## config.mk

```make
export PLATFORM = ihp-sg13g2
export DESIGN_NAME = registers_bank_mp_flat
export DESIGN_NICKNAME = d
export VERILOG_FILES = /design/src/rtl/registers_bank_mp_if.sv /design/src/rtl/registers_bank_mp.sv /design/src/flat_wrapper.sv
export SDC_FILE = /design/constraint.sdc
export NUM_CORES = 2
export LEC_CHECK = 0
export BUFFER_PORTS_ARGS = -buffer_cell sg13g2_buf_4
export CORE_ASPECT_RATIO = 1.1
export CORE_MARGIN = 22
export CORE_UTILIZATION = 35
export CTS_CLUSTER_SIZE = 5
export DETAILED_ROUTE_END_ITERATION = 10
export REMOVE_ABC_BUFFERS = 1
export SYNTH_ARGS = -nofsm -noshare
export SYNTH_HDL_FRONTEND = slang
export SYNTH_SLANG_ARGS = --single-unit
```

## constraint.sdc

```tcl
create_clock -name i_clock -period 2 [get_ports i_clock]
set_input_delay 0.2 -clock i_clock [delete_from_list [all_inputs] [get_ports i_clock]]
set_output_delay 0.2 -clock i_clock [all_outputs]
set_load 0.01 [all_outputs]
```

## src/rtl/registers_bank_mp_if.sv

```systemverilog
// Register-bank port bundle: pipeline read/write, debug read and clear-sweep control.
// master = ID/WB/debug side driving requests, slave = the register bank.
interface registers_bank_mp_if #(
  parameter int unsigned NB_DATA  = 32,
  parameter int unsigned NB_ADDR  = 5,
  parameter int unsigned NUM_READ = 2
);
  logic                         i_enable;
  logic                         i_reg_write;
  logic [NB_ADDR-1:0]           i_write_reg;
  logic [NB_DATA-1:0]           i_write_data;
  logic                         i_jr_jalr;
  logic [NUM_READ*NB_ADDR-1:0]  i_read_addr;
  logic [NUM_READ*NB_DATA-1:0]  o_read_data;
  logic                         i_debug_read_en;
  logic [NB_ADDR-1:0]           i_debug_addr;
  logic [NB_DATA-1:0]           o_debug_data;
  logic                         o_debug_valid;
  logic                         i_clear_req;
  logic                         o_busy;

  modport master (
    output i_enable, i_reg_write, i_write_reg, i_write_data, i_jr_jalr, i_read_addr,
           i_debug_read_en, i_debug_addr, i_clear_req,
    input  o_read_data, o_debug_data, o_debug_valid, o_busy
  );

  modport slave (
    input  i_enable, i_reg_write, i_write_reg, i_write_data, i_jr_jalr, i_read_addr,
           i_debug_read_en, i_debug_addr, i_clear_req,
    output o_read_data, o_debug_data, o_debug_valid, o_busy
  );
endinterface

```

## src/rtl/registers_bank_mp.sv

```systemverilog
// Multi-read-port register file with write-through bypass, hardwired r0, link-register
// override on port 0, debug read port and a post-reset / on-request clear sweep.
module registers_bank_mp #(
  parameter int unsigned NB_DATA     = 32,
  parameter int unsigned NB_ADDR     = 5,
  parameter int unsigned BANK_DEPTH  = 32,
  parameter int unsigned NUM_READ    = 2,
  parameter int unsigned LINK_REG    = 31,
  parameter int unsigned ZERO_REG_EN = 1,
  parameter int unsigned BYPASS_EN   = 1
) (
  input logic                i_clock,
  input logic                i_reset_n,
  registers_bank_mp_if.slave bus
);

  typedef enum logic {ST_CLEAR, ST_IDLE} state_e;

  // Storage has no reset; the sweep zeroes it instead.
  logic [NB_DATA-1:0]          regs_q [BANK_DEPTH];
  state_e                      state_q;
  logic [NB_ADDR-1:0]          cnt_q;
  logic [NUM_READ*NB_DATA-1:0] rdata_q, rdata_d;
  logic [NB_DATA-1:0]          dbg_data_q, dbg_data_d;
  logic                        dbg_valid_q;
  logic                        busy_q;
  logic [NB_ADDR-1:0]          rd_addr [NUM_READ];
  logic                        wr_en_c;

  always_comb begin
    wr_en_c = (state_q == ST_IDLE) && bus.i_enable && bus.i_reg_write
           && (32'(bus.i_write_reg) < BANK_DEPTH)
           && !((ZERO_REG_EN != 0) && (bus.i_write_reg == '0));
  end

  // Per-port read mux: r0 and out-of-range first, then bypass, then array.
  always_comb begin
    rdata_d = rdata_q;
    for (int p = 0; p < NUM_READ; p++) begin
      if ((p == 0) && bus.i_jr_jalr) rd_addr[p] = NB_ADDR'(LINK_REG);
      else                           rd_addr[p] = bus.i_read_addr[p*NB_ADDR +: NB_ADDR];

      if (((ZERO_REG_EN != 0) && (rd_addr[p] == '0)) || (32'(rd_addr[p]) >= BANK_DEPTH))
        rdata_d[p*NB_DATA +: NB_DATA] = '0;
      else if ((BYPASS_EN != 0) && bus.i_reg_write && (bus.i_write_reg == rd_addr[p]))
        rdata_d[p*NB_DATA +: NB_DATA] = bus.i_write_data;
      else
        rdata_d[p*NB_DATA +: NB_DATA] = regs_q[rd_addr[p]];
    end
  end

  always_comb begin
    dbg_data_d = '0;
    if (!(((ZERO_REG_EN != 0) && (bus.i_debug_addr == '0)) || (32'(bus.i_debug_addr) >= BANK_DEPTH)))
      dbg_data_d = regs_q[bus.i_debug_addr];
  end

  always_ff @(posedge i_clock) begin
    if (state_q == ST_CLEAR) regs_q[cnt_q] <= '0;
    else if (wr_en_c)        regs_q[bus.i_write_reg] <= bus.i_write_data;
  end

  always_ff @(posedge i_clock or negedge i_reset_n) begin
    if (!i_reset_n) begin
      state_q     <= ST_CLEAR;
      cnt_q       <= '0;
      rdata_q     <= '0;
      dbg_data_q  <= '0;
      dbg_valid_q <= 1'b0;
      busy_q      <= 1'b1;
    end else begin
      case (state_q)
        ST_CLEAR: begin
          rdata_q     <= '0;
          dbg_valid_q <= 1'b0;
          if (cnt_q == NB_ADDR'(BANK_DEPTH - 1)) begin
            state_q <= ST_IDLE;
            cnt_q   <= '0;
            busy_q  <= 1'b0;
          end else begin
            cnt_q <= cnt_q + NB_ADDR'(1);
          end
        end
        ST_IDLE: begin
          if (bus.i_enable)        rdata_q    <= rdata_d;
          if (bus.i_debug_read_en) dbg_data_q <= dbg_data_d;
          dbg_valid_q <= bus.i_debug_read_en;
          if (bus.i_clear_req) begin
            state_q <= ST_CLEAR;
            cnt_q   <= '0;
            busy_q  <= 1'b1;
          end
        end
        default: begin
          state_q <= ST_CLEAR;
          cnt_q   <= '0;
          busy_q  <= 1'b1;
        end
      endcase
    end
  end

  assign bus.o_read_data   = rdata_q;
  assign bus.o_debug_data  = dbg_data_q;
  assign bus.o_debug_valid = dbg_valid_q;
  assign bus.o_busy        = busy_q;

endmodule

```

## src/flat_wrapper.sv

```systemverilog
// flat-port wrapper written by rule: the top's interface ports become plain ports
module registers_bank_mp_flat 
#(
  parameter int unsigned NB_DATA     = 32,
  parameter int unsigned NB_ADDR     = 5,
  parameter int unsigned BANK_DEPTH  = 32,
  parameter int unsigned NUM_READ    = 2,
  parameter int unsigned LINK_REG    = 31,
  parameter int unsigned ZERO_REG_EN = 1,
  parameter int unsigned BYPASS_EN   = 1
)
  (i_clock, i_reset_n, bus_i_enable, bus_i_reg_write, bus_i_write_reg, bus_i_write_data, bus_i_jr_jalr, bus_i_read_addr, bus_i_debug_read_en, bus_i_debug_addr, bus_i_clear_req, bus_o_read_data, bus_o_debug_data, bus_o_debug_valid, bus_o_busy);
  registers_bank_mp_if #(.NB_DATA(NB_DATA), .NB_ADDR(NB_ADDR), .NUM_READ(NUM_READ)) bus_i ();
  input logic i_clock;
  input logic i_reset_n;
  input wire logic [$bits(bus_i.i_enable)-1:0] bus_i_enable;
  input wire logic [$bits(bus_i.i_reg_write)-1:0] bus_i_reg_write;
  input wire logic [$bits(bus_i.i_write_reg)-1:0] bus_i_write_reg;
  input wire logic [$bits(bus_i.i_write_data)-1:0] bus_i_write_data;
  input wire logic [$bits(bus_i.i_jr_jalr)-1:0] bus_i_jr_jalr;
  input wire logic [$bits(bus_i.i_read_addr)-1:0] bus_i_read_addr;
  input wire logic [$bits(bus_i.i_debug_read_en)-1:0] bus_i_debug_read_en;
  input wire logic [$bits(bus_i.i_debug_addr)-1:0] bus_i_debug_addr;
  input wire logic [$bits(bus_i.i_clear_req)-1:0] bus_i_clear_req;
  output wire logic [$bits(bus_i.o_read_data)-1:0] bus_o_read_data;
  output wire logic [$bits(bus_i.o_debug_data)-1:0] bus_o_debug_data;
  output wire logic [$bits(bus_i.o_debug_valid)-1:0] bus_o_debug_valid;
  output wire logic [$bits(bus_i.o_busy)-1:0] bus_o_busy;
  assign bus_i.i_enable = bus_i_enable;
  assign bus_i.i_reg_write = bus_i_reg_write;
  assign bus_i.i_write_reg = bus_i_write_reg;
  assign bus_i.i_write_data = bus_i_write_data;
  assign bus_i.i_jr_jalr = bus_i_jr_jalr;
  assign bus_i.i_read_addr = bus_i_read_addr;
  assign bus_i.i_debug_read_en = bus_i_debug_read_en;
  assign bus_i.i_debug_addr = bus_i_debug_addr;
  assign bus_i.i_clear_req = bus_i_clear_req;
  assign bus_o_read_data = bus_i.o_read_data;
  assign bus_o_debug_data = bus_i.o_debug_data;
  assign bus_o_debug_valid = bus_i.o_debug_valid;
  assign bus_o_busy = bus_i.o_busy;
  registers_bank_mp #(.NB_DATA(NB_DATA), .NB_ADDR(NB_ADDR), .BANK_DEPTH(BANK_DEPTH), .NUM_READ(NUM_READ), .LINK_REG(LINK_REG), .ZERO_REG_EN(ZERO_REG_EN), .BYPASS_EN(BYPASS_EN)) u_core (.i_clock(i_clock), .i_reset_n(i_reset_n), .bus(bus_i));
endmodule
```

==> results.cfg <==
[place]
gp_congestion = 0.540
io_buffers = 156
pre_cts_slack_ps = -137
dp_hpwl_mm = 314

[clock_tree]
post-cts-setup-buffers = 0
cts-root-buf = buf_16
cts.sinks = 1128
htree_num_levels = 6
path_clk_slew_ps = 20
numCtsBuffers = 307
tritoncts = built
clk_latency_ps = 450
cts.path.max_buffers = 4

[routing]
viasPerCell = 7.46
postRouteAntennaNets = 0
wire_per_inst_um = 50.6
dr.pass1.iters = 5
drtIter0Drc = 5793
drcViolationCount = 0
wirelength_mm = 407
vias = 60100

[worst_hold_path]
hold_class = in2reg

[floorplanning]
fp.dieW_um = 619
nWellTaps = 0
dieArea_um2 = 419000
initial_utilization_pct = 35.1
fp-row-count = 167
ios = 157
die_h_um = 677
core_area_um2 = 363000

[logic_synthesis]
yosysSeqAreaShare_pct = 43.4
synth-simple-area-share_pct = 8.65
synth-xor-area-share_pct = 0.137
yosys_warnings = 1
synth_compound_area_share_pct = 10.2
syn-instance-count = 6077
synth_comb_area_leader = multiplexers
synth.ff_latch_count = 1128
synth.avg_cell_area_um2 = 20.9
netlist_area_um2 = 127000
synth_cell_type_count = 36
synthMuxAreaShare_pct = 30.4

[sta]
tightest_slew_ps = 559
drv_fanout = 1
setup_viol = 0
relSlewSlack_pct = 77.7
finalCriticalPeriod_ps = 1920
slew_violations = 0
finalCritPeriodShare_pct = 96.2
hold_viol = 0
rsz0062_at_grt = no
setup_ws_ps = 75.8
fmax_mhz = 520
clock-skew-final_ps = 26.9

[power_and_ir_drop]
peakVddDrop_v = 0.0154
p_sw_share_pct = 20.8
power_leakage_uw = 14.1
clockPowerShare_pct = 43.5
comb_power_share_pct = 13.7
power.switching_uw = 16300
power.density_nw_per_um2 = 500
intPower_uw = 62100
finalPower_uw = 78400
p_seq_share_pct = 42.8

[final_layout]
multi_input_area_um2 = 62900
fillCellCount = 20800
final_util_pct = 43.2
diodes = 0
layout_commonest_cell = dfrbpq_1
drive_gt1_share_pct = 13.8
seq_area_um2 = 55300
nNetsFinal = 8086
layout_common_cells = dfrbpq_1 (1128), tiehi (1024), mux2_1 (927), o21ai_1 (834), mux4_1 (575)
area_delta_synth_final_pct = 23.2

[grt]
grt_use_total_pct = 12.1
grt_pass1_vias = 57400
grt_pass1_wl_mm = 553
grt_max_degree = 17
grt_overflow = 0
antenna_found_initial = 6

[critical_path]
cp-start-kind = register
cp.arrival_ps = 2230
path_class = reg2reg
cp-end-kind = register
cp_max_fo = 8
critPathRequiredTime_ps = 2300

[flow_run]
cap_viol_max_count = 0

[run_status]
outcome = complete, but fails checks
violations = fanout limit
worst paths after layout:
kind / slack, ps / start / to / depth (start not counted)
worst max register to register: 80 / u_core.state_q / u_core.regs_q[9][31] / 9
max in group asynchronous: 960 / i_reset_n / u_core.bus.o_read_data[47] / 5
worst min register to register: 280 / u_core.bus.o_read_data[46] / u_core.bus.o_read_data[46] / 2
worst max-delay path: 80 / u_core.state_q / u_core.regs_q[9][31] / 9
worst min-delay path: 40 / bus_i_write_data[18] / u_core.bus.o_read_data[50] / 3
min in group asynchronous: 390 / i_reset_n / u_core.bus.o_debug_data[4] / 2
per-stage QoR:
stage	std cells	cell area [um2]	hold WS, ps	TNS [ps]
final	8056	157000	43.8	0
after detailed placement	7686	141000	280	-520
after global routing	8056	157000	1.34	0
after floorplan	6353	126000	264	-1617140
after global placement	7686	141000	277	-696
after CTS	8056	157000	3.33	0
worst max-delay path: stages (launching register included):
cell and delay (ps):
dfrbpq_1 180, buf_2 150, and3_1 210, nand2_1 80, o21ai_1 250, buf_1 180
o21ai_1 190, buf_2 260, buf_2 180, o21ai_1 100
logic make-up after synthesis:
logic type                count (synthesis)
muxes                                  1502
and+or+nand+nor                        1326
AOI/OAI and AO/OA                      1304
DFF                                    1128
buffers and inverters                   804
xor gates and xnor gates                 12
other                                     1
layer usage:
metal   wire length (um)  global-route usage [%]  vias to the layer above
Metal4             40100                    2.04                      189
Metal3            181000                    19.6                     3795
Metal1                 -                       -                    27000
Metal2            184000                    27.6                    29100
Metal5              2870                   0.176                        -
timing repair:
| action | CTS | global route |
|---|---|---|
| hold buffers | 32 | 0 |
| endpoints found under the hold margin | 117 | 0 |
| setup endpoints to repair | 0 | 0 |
| gates resized for setup | 0 | 0 |
power by group through the flow:
stage | clock network, uW | logic, uW | registers [uW]
floorplan | 0 | 5480 | 33300
global placement | 0 | 10500 | 33700
detailed placement | 0 | 10600 | 33700
CTS | 33900 | 10600 | 33500
global route | 34900 | 11300 | 33600
finish | 34100 | 10800 | 33500
final cells by class:
class,instances,area share (%)
Clock buffer,337,9.75
Clock inverter,1,0.00463
Inverter,57,0.198
Multi-Input combinational cell,4144,40.1
Sequential cell,1128,35.2
Tie cell,1024,4.74
Timing Repair Buffer,1365,9.95
synth_stat cells:
| library cell | n | area share [%] |
|---|---|---|
| nor2_1 | 241 | 1.4 |
| nor2_2 | 6 | 0.051 |
| nor4_1 | 23 | 0.20 |
| or2_1 | 37 | 0.26 |
| nand3_1 | 64 | 0.46 |
| tiehi | 1 | 0.0057 |
| and2_1 | 80 | 0.57 |
| and3_1 | 7 | 0.070 |
| buf_4 | 152 | 1.7 |
| buf_2 | 274 | 2.0 |
| nand4_1 | 7 | 0.060 |
| o21ai_1 | 834 | 5.9 |
| nor4_2 | 1 | 0.017 |
| a21o_1 | 24 | 0.24 |
| nor3_1 | 23 | 0.16 |
| mux4_1 | 575 | 17 |
| a22oi_1 | 228 | 1.9 |
| buf_16 | 11 | 0.39 |
| xor2_1 | 1 | 0.011 |
| xnor2_1 | 11 | 0.13 |
| inv_1 | 57 | 0.24 |
| buf_8 | 85 | 1.6 |
| mux2_1 | 927 | 13 |
| nand2_1 | 536 | 3.1 |
| nand3b_1 | 28 | 0.28 |
| a221oi_1 | 118 | 1.3 |
| a21oi_2 | 1 | 0.011 |
| or4_1 | 21 | 0.24 |
| dfrbpq_1 | 1128 | 43 |
| a21oi_1 | 97 | 0.69 |
| nand2b_1 | 195 | 1.4 |
| buf_1 | 225 | 1.3 |
| nor3_2 | 5 | 0.064 |
| and4_1 | 7 | 0.080 |
| nor2b_1 | 45 | 0.32 |
| a21o_2 | 2 | 0.023 |
sequential cells by signal, summed over array words and instances (netlist names):
name and flops:
u_core.regs_q 1024, u_core.bus.o_read_data 64, u_core.bus.o_debug_data 32, u_core.cnt_q 5, u_core.bus.o_busy 1, u_core.bus.o_debug_valid 1, u_core.state_q 1
No activity file was read; power rests on OpenSTA's default activity.
